==> src/rtl/cond_flags_unit.sv <==
// Condition-check and NZCV flag register for the ARM-style control path.
// Gates PC, register and memory writes on the condition passing against the registered flags.
module cond_flags_unit #(
   parameter logic [3:0] FLAG_RST = 4'b0000
) (
   input  logic       clk,
   input  logic       reset,
   input  logic [3:0] Cond,
   input  logic [3:0] ALUFlags,
   input  logic [1:0] FlagW,
   input  logic       PCS,
   input  logic       RegW,
   input  logic       MemW,
   input  logic       NoWrite,
   output logic       PCSrc,
   output logic       RegWrite,
   output logic       MemWrite,
   output logic       CondEx,
   output logic [3:0] Flags
);

   logic n, z, c, v;

   assign {n, z, c, v} = Flags;

   always_comb begin
      CondEx = 1'b0;
      case (Cond)
         4'b0000: CondEx = z;
         4'b0001: CondEx = ~z;
         4'b0010: CondEx = c;
         4'b0011: CondEx = ~c;
         4'b0100: CondEx = n;
         4'b0101: CondEx = ~n;
         4'b0110: CondEx = v;
         4'b0111: CondEx = ~v;
         4'b1000: CondEx = c & ~z;
         4'b1001: CondEx = ~c | z;
         4'b1010: CondEx = ~(n ^ v);
         4'b1011: CondEx = n ^ v;
         4'b1100: CondEx = ~z & ~(n ^ v);
         4'b1101: CondEx = z | (n ^ v);
         4'b1110: CondEx = 1'b1;
         4'b1111: CondEx = 1'b0;
      endcase
   end

   // CondEx here is derived from the pre-edge Flags, so a flag setter is gated by the old flags.
   always_ff @(posedge clk or posedge reset) begin
      if (reset) begin
         Flags <= FLAG_RST;
      end else begin
         if (FlagW[1] && CondEx) Flags[3:2] <= ALUFlags[3:2];
         if (FlagW[0] && CondEx) Flags[1:0] <= ALUFlags[1:0];
      end
   end

   assign PCSrc    = PCS & CondEx;
   assign MemWrite = MemW & CondEx;
   assign RegWrite = RegW & CondEx & ~NoWrite;

endmodule

==> config.mk <==
export PLATFORM = ihp-sg13g2
export DESIGN_NAME = cond_flags_unit
export DESIGN_NICKNAME = d
export VERILOG_FILES = /design/src/rtl/cond_flags_unit.sv
export SDC_FILE = /design/constraint.sdc
export NUM_CORES = 1
export LEC_CHECK = 0
export BUFFER_PORTS_ARGS = -buffer_cell sg13g2_buf_4
export CAP_MARGIN = 10
export CORE_AREA = 20 20 83 86
export CTS_CLUSTER_DIAMETER = 200
export CTS_CLUSTER_SIZE = 5
export DETAILED_ROUTE_END_ITERATION = 8
export DIE_AREA = 0 0 103 106
export PLACE_DENSITY = 0.44
export RECOVER_POWER = 100
export SETUP_SLACK_MARGIN = 0.4
export SLEW_MARGIN = 10
export SYNTH_ARGS = -nofsm -noshare
export SYNTH_HDL_FRONTEND = slang
export SYNTH_SLANG_ARGS = --single-unit
==> constraint.sdc <==
create_clock -name clk -period 3 [get_ports clk]
set_clock_uncertainty 0.2 [all_clocks]
set_input_delay 0.15 -clock clk [delete_from_list [all_inputs] [get_ports clk]]
set_output_delay 0.15 -clock clk [all_outputs]
set_load 0.02 [all_outputs]
# ---- Yosys cells after proc, flatten, opt, wreduce, memory -nomap -nowiden
# Index checks and enable logic that the tools add are counted.
dict set report totals {
  reg_bits 4
  inputBits 16
  output_inout_bits 8
}
dict set report op_classes {
  n_eq_ne 15
  bitwise 15
  mux 1
  reduce_logical 3
}
# cell count
set op_table {}
lappend op_table {{4-bit == test (second input constant)} 8}
lappend op_table {{4-bit by 3-bit == test with 1-bit output (second input constant)} 4}
lappend op_table {{1-bit one-hot mux with 16 select lines} 1}
lappend op_table {{4-bit by 2-bit == test with 1-bit output (second input constant)} 2}
lappend op_table {{1-bit bitwise AND} 6}
lappend op_table {{1-bit inverter} 6}
lappend op_table {{4-bit by 1-bit == test with 1-bit output (second input constant)} 1}
lappend op_table {{4-bit zero test} 1}
lappend op_table {{1-bit logical AND} 2}
lappend op_table {{1-bit OR} 2}
lappend op_table {{1-bit XOR} 1}

# ---- Depth between registers and ports, before layout
# Gate-level depths: netlist of the first run.
dict set report logic_depth {
  ltp_word 6
  depth_mapped 7
}

# ---- Worst setup path before layout of the first run
# OpenSTA, ideal clock, no wires.
dict set report synth_path {
  path_type {register -> output}
  from {register Flags[3]}
  to {output port RegWrite}
  t_arrival_ps 1089
  required_time_ps 2650
  path_slack_ps 1561
  stages_incl_launch_ff 7
  path_cell_list {dfrbpq_1 -> xor2_1 -> or4_1 -> nand4_1 -> buf_4 -> a22oi_1 -> nor3_1}
}
dict set report synth_between {
  elab_chain_cells 6
}
# element line
set synth_lines {}
lappend synth_lines {{from (decl)} 19} ;# output logic [3:0] Flags
lappend synth_lines {{from (signal assigned)} 53} ;# if (FlagW[1] && CondEx) Flags[3:2] <= ALUFlags[3:2];
lappend synth_lines {{1-bit XOR} n/a}
lappend synth_lines {{1-bit inverter} {39, 41}}
lappend synth_lines {{1-bit bitwise AND} 41} ;# 4'b1100: CondEx = ~z & ~(n ^ v);
lappend synth_lines {{1-bit one-hot mux with 16 select lines *} 28} ;# case (Cond)
lappend synth_lines {{1-bit bitwise AND * (2 in series)} 60} ;# assign RegWrite = RegW & CondEx & ~NoWrite;
lappend synth_lines {{to (decl)} 16} ;# output logic RegWrite,
# Every way passes the cells marked *; elsewhere a longest branch is shown, timed or not.

# ---- Worst setup path in the final report of the first run
dict set report layout_path {
  from {register Flags[3]}
  to {output port MemWrite}
}
dict set report layout_between {
  elab_chain_cells 5
}
# element line
set layout_lines {}
lappend layout_lines {{1-bit XOR} n/a}
lappend layout_lines {{1-bit inverter} {39, 41}}
lappend layout_lines {{1-bit bitwise AND} 41}
lappend layout_lines {{1-bit one-hot mux with 16 select lines *} 28}
lappend layout_lines {{1-bit bitwise AND *} 59} ;# assign MemWrite = MemW & CondEx;
lappend layout_lines {{to (decl)} 17} ;# output logic MemWrite,
# Marks and branches as above.

==> metrics.cfg, run 1 <==
[status]
outcome = completed

[finish]
drive_gt1_share_pct = 20.4
final_util_pct = 30.7
regMostFlops = Flags
largest_register_ffs = 4
most-common-layout-cells = buf_4 (14), inv_1 (11), buf_1 (11)
nNetsFinal = 111
top_regs = Flags (4)
diodes = 0
layout_commonest_cell = buf_4
syn2layout_area_growth_pct = 31.5

[sta]
timing.slew.headroom_pct = 83.8
finalCritPeriodShare_pct = 61.7
final.setup.tns_ps = 0
hold_viol = 0
setup_viol_count_final = 0
drv_slew = 0
worst_pin_slew_ps = 407
fmax_ghz = 0.540
worst_slack_ps = 1150
rsz0062_at_grt = false
min_period_ps = 1850
fanout_violations = 0

[clocking]
cts_resized = 0
clockBufferDepth = 2
clk_pin_slew_ps = 30
htreeDepth = 1
cts-hold-fix-buffers = 0
cts_made_buffers = 3
cts_tree = done
clk_latency_ps = 130
clock-root-buffer = buf_2
post-cts-setup-buffers = 0
clock_sinks = 4

[power_and_ir_drop]
p_per_area_mw_per_mm2 = 292
p_sw_uw = 133
power_frac_seq_pct = 38.4
leakage_nw = 164
internal_power_uw = 205
vdd_ir_drop_max_uv = 4950
combPwrFrac_pct = 52.2
switching_share_pct = 39.5
clkPwrFrac_pct = 9.4

[worst_setup_path]
cp_data_arrival_time_ps = 1500
crit_buf_inv = 1
r2r_end = Flags[3]
rr_worst_depth = 5
critPathCaptureType = output pin
path_delay_family = simple AND/OR/NAND/NOR gates
slowest_delay_ps = 360
worst-setup-path-type = reg2out
reg2reg_from = Flags[3]
worstSetupStartpointType = flop
crit_required_ps = 2650
r2r_setup_slack_ps = 1400
crit_fanout = 8
crit_path_cell_trace = xor2_1, or4_1, nand4_1, a22oi_1, nor2b_1, buf_1
worst_path_max_delay_cell = nand4_1

[yosys]
yosysWarnings = 1
synth_seq_cells = 4
synthTopCellsByArea = dfrbpq_1 (22%), and4_1 (9.9%), a221oi_1 (8.2%)
synth_top_area_share_pct = 22.2
syn-cell-area_sq_um = 882
ys_seq_area_share_pct = 22.2
synth.largest_area_cell = dfrbpq_1
postSynthCellCount = 67
synth_cell_types = 24
avgSynthCellArea_sq_um = 13.2
synth_fp_nets = 83

[global_routing]
grt_pass1_vias = 598
grt_max_degree = 9
grt_util_metal4_pct = 0
gr-usage-all-layers_pct = 3.04
grt-busiest-layer = Metal2
gr-usage-metal2_pct = 7.86
grt_overflow = 0
grtUsagemetal3_pct = 4.77
grt_first_pass_wirelength_um = 3620
antenna_found_initial = 0

[detailed_routing]
drt-vias-per-instance = 5.92
vias = 551
drtIter0Drc = 24
final_antenna_net_count = 0
drt-total-wl_um = 2340
drc_errors = 0
wl_per_cell_um = 25.1
first_pass_iters = 3

[worst_hold_path]
hold_path_end = Flags[2]
min_path_type = in2reg
hold_start = ALUFlags[2]
hold_depth = 3

[placement]
dp_hpwl_um = 1960
dp_worst_setup_slack_ps = 1300
place_congestion = 0.545
portBuffers = 23

[floorplan]
die-area_sq_mm = 0.0109
die_height_um = 106
die_w_um = 103
rows = 16
coreArea_sq_mm = 0.00377
start_util_pct = 23.4
nWellTaps = 0
pin_count = 24

[run]
cap_violations = 0

## logic make-up (layout without fill, tap and decap cells)
| family | count (synthesis) | after routing | synth area share [%] |
|---|---|---|---|
| simple gates | 30 | 30 | 37.7 |
| compound gates | 14 | 14 | 19.1 |
| buf+inv | 14 | 40 | 12.1 |
| xor+xnor | 4 | 4 | 6.58 |
| flops | 4 | 4 | 22.2 |
| mux | 1 | 1 | 2.26 |
## worst max path at each step
| stage | from | endpoint | slack, ps | cells after the start |
|---|---|---|---|---|
| after floorplan | Flags[3] | RegWrite | 1560 | 6 |
| after CTS | Flags[3] | MemWrite | 1180 | 6 |
| final | Flags[3] | MemWrite | 1150 | 6 |
| after global placement | Cond[3] | RegWrite | 1300 | 8 |
| after detailed placement | Cond[3] | MemWrite | 1300 | 8 |
| after global routing | Flags[3] | MemWrite | 1050 | 6 |
## power by group through the flow
stage | Sequential (mW) | Combinational [mW] | Clock, mW
finish | 0.130 | 0.176 | 0.0319
CTS | 0.133 | 0.203 | 0.0324
global route | 0.134 | 0.195 | 0.0346
floorplan | 0.140 | 0.114 | 0
global placement | 0.134 | 0.204 | 0
detailed placement | 0.133 | 0.202 | 0
## synthesized netlist by cell type
| master | number |
|---|---|
| inv_1 | 11 |
| and4_1 | 6 |
| a221oi_1 | 5 |
| and2_1 | 4 |
| dfrbpq_1 | 4 |
| nor2b_1 | 4 |
| a21o_1 | 3 |
| nand4_1 | 3 |
| or3_1 | 3 |
| xnor2_1 | 3 |
| a21oi_1 | 2 |
| a22oi_1 | 2 |
| nand2_1 | 2 |
| nand3_1 | 2 |
| nor3_1 | 2 |
| o21ai_1 | 2 |
| or4_1 | 2 |
| buf_2 | 1 |
| buf_4 | 1 |
| buf_8 | 1 |
| mux2_2 | 1 |
| nand2b_1 | 1 |
| nor2b_2 | 1 |
| xor2_1 | 1 |
## through the flow
step	hold slack (ps)	cells	cell area, sq um	power, mW
3_5_place_dp	204	90	1190	0.335
6_report	54.8	93	1160	0.338
5_1_grt	81.3	93	1160	0.363
4_1_cts	64.7	93	1220	0.368
3_3_place_gp	207	90	1190	0.338
2_1_floorplan	68.3	67	882	0.254
## final cells by class
cell class,count,area (sq um)
fillers,282,2610
multi-input cells,49,579
repair buffers,26,298
flip-flops and latches,4,196
inverters,11,59.9
clock buffers,3,27.2
## layer usage
layer	up-vias	wire, um	part of all wire (%)
Metal5	-	0	0
Metal4	0	3	0.13
Metal3	2	1120	48
Metal2	249	1210	52
Metal1	300	-	-
## worst min-delay path, delay by kind of cell
family | cells | cell delay (ps)
AND/OR/NAND/NOR | 2 | 130
buffers and inverters | 1 | 60
(Power assumes the default switching activity.)
==> inputs of run 2 (changes only) <==
PLACE_DENSITY = 0.46   (was 0.44)
clock period = 1.7 ns   (was 3 ns; I/O delays follow)
==> run 2 against run 1 <==
  * Cell count grew 9.7%
  * Global-route usage rose by 0.31 points
  * Count of clock-buffer cells in the layout stayed put
  * Critical endpoint is now PCSrc
==> metrics.cfg, run 2 (same netlist as run 1, synthesis figures left out) <==
[detailed_routing]
drc_errors = 0
drt-total-wl_um = 2460
wl_metal3_um = 1190
metal4_length_um = 2
wl_per_cell_um = 24.1
final_antenna_net_count = 0
wl_metal2_um = 1270
first_pass_iters = 4
drtIter0Drc = 30
drt-vias-per-instance = 5.63
vias = 574

[sta]
hold_viol = 0
worst_pin_slew_ps = 176
fmax_ghz = 0.681
rsz0062_at_grt = true
drv_slew = 0
min_period_ps = 1470
finalCritPeriodShare_pct = 86.4
worst_slack_ps = 231
setup_viol_count_final = 0
hold_ws_ps = 8.96
final.setup.tns_ps = 0
fanout_violations = 0
timing.slew.headroom_pct = 93.0

[status]
outcome = completed

[worst_setup_path]
worst_path_max_delay_cell = dfrbpq_1
path_delay_family = simple AND/OR/NAND/NOR gates
worst-setup-path-type = reg2out
slowest_delay_ps = 210
crit_path_cell_trace = xor2_1, or4_1, nand4_1, a22oi_1, buf_2, nor2b_1, buf_1
critPathCaptureType = output pin
crit_buf_inv = 2
worstSetupStartpointType = flop
crit_fanout = 4
cp_data_arrival_time_ps = 1180
crit_required_ps = 1410

[clocking]
clock-root-buffer = buf_2
clk_latency_ps = 130
cts_tree = done
cts_made_buffers = 3
htreeDepth = 1
clk_pin_slew_ps = 30
clock_sinks = 4
clockBufferDepth = 2

[placement]
dp_hpwl_um = 1940
place_congestion = 0.549
dp.cells = 91
dp_worst_setup_slack_ps = 186
portBuffers = 23
post_dp_cell_area_sq_mm = 0.00120

[finish]
diodes = 0
drive_gt1_share_pct = 28.4
most-common-layout-cells = buf_4 (17), buf_1 (15), inv_1 (11)
top_regs = Flags (4)
ff_latch_area_sq_um = 198
layout_commonest_cell = buf_4
regMostFlops = Flags
final_util_pct = 33.7
nNetsFinal = 120
multi_input_area_sq_um = 597
num-fill-cells = 272
stdcell_count = 102
syn2layout_area_growth_pct = 44.0
largest_register_ffs = 4
design_area_sq_mm = 0.00127

[power_and_ir_drop]
total_power_uw = 677
combPwrFrac_pct = 57.7
power_frac_seq_pct = 34.0
clkPwrFrac_pct = 8.3
p_sw_uw = 257
internal_power_uw = 419
leakage_nw = 160
vdd_ir_drop_max_uv = 3870
switching_share_pct = 38.0
p_per_area_mw_per_mm2 = 533

[floorplan]
die-area_sq_mm = 0.0109
pin_count = 24
die_w_um = 103
start_util_pct = 23.4
rows = 16
coreArea_sq_mm = 0.00377
die_height_um = 106
nWellTaps = 0

[global_routing]
gr-usage-all-layers_pct = 3.35
antenna_found_initial = 0
grt_util_metal4_pct = 0
grt_overflow = 0
grtUsagemetal3_pct = 5.30
grt_first_pass_wirelength_um = 4080
grt-busiest-layer = Metal2
grt_max_degree = 9
gr-usage-metal2_pct = 8.60
grt_pass1_vias = 632

[run]
cap_violations = 0

[worst_hold_path]
min_path_type = in2reg

## run 2: power by group through the flow
stage / Combinational (mW) / Sequential (mW) / Clock [mW]
finish: 0.391 / 0.230 / 0.0561
global route: 0.436 / 0.237 / 0.0633
CTS: 0.423 / 0.238 / 0.0575
detailed placement: 0.364 / 0.236 / 0
global placement: 0.364 / 0.235 / 0
floorplan: 0.203 / 0.247 / 0
## run 2: tightest hold or removal path: cells and delay by family
kind / cells / cell delay (ps)
buffers and inverters: 1 / 60
AND/OR/NAND/NOR: 2 / 140
## run 2: worst paths after layout
path | from | endpoint | slack, ps | cells after the start
worst max-delay path | Flags[0] | PCSrc | 230 | 7
worst min-delay path | ALUFlags[2] | Flags[2] | 9 | 3
worst max register to register | Flags[0] | Flags[3] | 290 | 6
worst min register to register | Flags[1] | Flags[1] | 280 | 3
max in group asynchronous | reset | Flags[2] | 1120 | 2
min in group asynchronous | reset | Flags[3] | 150 | 2
## run 2: per-layer routing
layer	share of wire [%]	vias up
Metal2	52	252
Metal3	48	2
Metal4	0.081	0
Metal1	-	320
Metal5	0	-
## run 2: repair_timing
item	4_1_cts	5_1_grt
pin swaps	13	2
setup endpoints to repair	8	8
hold buffers	0	0
gates resized for setup	9	0
cloned	0	0
setup buffers	8	0
## run 2: final cells by class
type	count	area share (%)
Clock buffer	3	2.14
Sequential cell	4	15.6
Multi-Input combinational cell	49	47.0
Timing Repair Buffer	35	30.6
Inverter	11	4.71
==> inputs of run 3 (changes only) <==
MAX_ROUTING_LAYER = Metal4   (was not set)
==> run 3 against run 2 <==
  * Largest cell class unchanged
  * Utilization did not move
  * Global-route usage rose by 1.4 points
  * Worst hold slack barely moved
  * Non-clock buffer count did not move
  * Critical path depth did not move
  * Critical endpoint unchanged
  * Combinational power barely moved
  * Clock power barely moved
  * Design area did not move
  * Via count fell by 0.87%
  * Sequential share of layout area did not move
  * Count of clock-buffer cells in the layout did not move
  * Register-to-register slack barely moved
==> metrics.cfg, run 3 (same netlist as run 1, synthesis figures left out) <==
[power_and_ir_drop]
p_sw_uw = 257
switching_share_pct = 38.0
clkPwrFrac_pct = 8.3
leakage_nw = 160
power_frac_seq_pct = 34.0
p_per_area_mw_per_mm2 = 533
internal_power_uw = 419
vdd_ir_drop_max_uv = 3860
combPwrFrac_pct = 57.7

[worst_setup_path]
worst-setup-path-type = reg2out
worstSetupStartpointType = flop
worst_path_max_delay_cell = dfrbpq_1
crit_required_ps = 1410
crit_path_cell_trace = xor2_1, or4_1, nand4_1, a22oi_1, buf_2, nor2b_1, buf_1
slowest_delay_ps = 210
cp_data_arrival_time_ps = 1190
crit_buf_inv = 2
critPathCaptureType = output pin
crit_fanout = 4
path_delay_family = simple AND/OR/NAND/NOR gates

[clocking]
clk_pin_slew_ps = 30
clk_latency_ps = 130
clock-root-buffer = buf_2
cts-hold-fix-buffers = 0
cts_made_buffers = 3
clockBufferDepth = 2
htreeDepth = 1
clock_sinks = 4
cts_tree = done

[floorplan]
pin_count = 24
start_util_pct = 23.4
rows = 16
die_height_um = 106
coreArea_sq_mm = 0.00377
nWellTaps = 0
die_w_um = 103
die-area_sq_mm = 0.0109

[finish]
largest_register_ffs = 4
syn2layout_area_growth_pct = 44.0
layout_commonest_cell = buf_4
most-common-layout-cells = buf_4 (17), buf_1 (15), inv_1 (11)
ff_latch_area_sq_um = 198
diodes = 0
top_regs = Flags (4)
drive_gt1_share_pct = 28.4
regMostFlops = Flags
nNetsFinal = 120
num-fill-cells = 272
multi_input_area_sq_um = 597
stdcell_count = 102

[sta]
final.setup.tns_ps = 0
worst_pin_slew_ps = 175
rsz0062_at_grt = true
setup_viol_count_final = 0
fmax_ghz = 0.679
fanout_violations = 0
min_period_ps = 1470
drv_slew = 0
hold_ws_ps = 9.34
timing.slew.headroom_pct = 93.0
finalCritPeriodShare_pct = 86.6
hold_viol = 0

[global_routing]
antenna_found_initial = 0
grt_pass1_vias = 640
grt_max_degree = 9
gr-usage-all-layers_pct = 4.71
grt_overflow = 0
grt_first_pass_wirelength_um = 4080

[placement]
place_congestion = 0.684
portBuffers = 23
dp.cells = 91
dp_hpwl_um = 1940

[detailed_routing]
final_antenna_net_count = 0
first_pass_iters = 4
drt-vias-per-instance = 5.58
wl_per_cell_um = 24.1
drtIter0Drc = 46
drc_errors = 0
vias = 569
drt-total-wl_um = 2460

[worst_hold_path]
min_path_type = in2reg

[status]
outcome = completed

[run]
cap_violations = 0

run 3: final timing paths:
path | startpoint | endpoint | slack, ps | cells after the start
worst max-delay path | Flags[0] | PCSrc | 230 | 7
worst min-delay path | ALUFlags[2] | Flags[2] | 9 | 3
worst max register to register | Flags[0] | Flags[3] | 290 | 6
worst min register to register | Flags[1] | Flags[1] | 280 | 3
max in group asynchronous | reset | Flags[2] | 1120 | 2
min in group asynchronous | reset | Flags[3] | 150 | 2
run 3: metrics by stage:
stage	instance area (sq um)	utilization, %	power, mW	setup WS, ps
after CTS	1310	34.8	0.718	268
after detailed placement	1200	31.9	0.599	186
after global placement	1200	31.9	0.599	209
after floorplan	889	-	0.450	380
after global routing	1270	33.7	0.736	78.0
final	1270	33.7	0.677	228
run 3: layout make-up:
type / count / area share (%)
Clock buffer: 3 / 2.14
Inverter: 11 / 4.71
Multi-Input combinational cell: 49 / 47.0
Sequential cell: 4 / 15.6
Timing Repair Buffer: 35 / 30.6
run 3: per-layer routing:
| metal | vias to the layer above | GRT usage [%] | routed length, um | part of all wire (%) |
|---|---|---|---|---|
| Metal1 | 319 | - | - | - |
| Metal3 | 0 | 5.27 | 1190 | 48 |
| Metal4 | 0 | 0 | 0 | 0 |
| Metal5 | - | - | 0 | 0 |
| Metal2 | 250 | 8.64 | 1270 | 52 |
run 3: tightest hold or removal path: cells and delay by family:
| kind | cells | cell delay [ps] |
|---|---|---|
| and+or+nand+nor | 2 | 140 |
| buffers and inverters | 1 | 60 |
run 3: what timing repair did:
item                       CTS  global route
setup endpoints to repair    8             8
resized for setup            9             0
setup buffers                8             0
pin swaps                   13             2
run 3: power by group through the flow:
| stage | sequential [mW] | combinational (mW) | clock (mW) |
|---|---|---|---|
| after floorplan | 0.247 | 0.203 | 0 |
| after global placement | 0.235 | 0.364 | 0 |
| after detailed placement | 0.236 | 0.364 | 0 |
| after CTS | 0.238 | 0.423 | 0.0575 |
| after global routing | 0.237 | 0.436 | 0.0633 |
| final | 0.230 | 0.391 | 0.0560 |
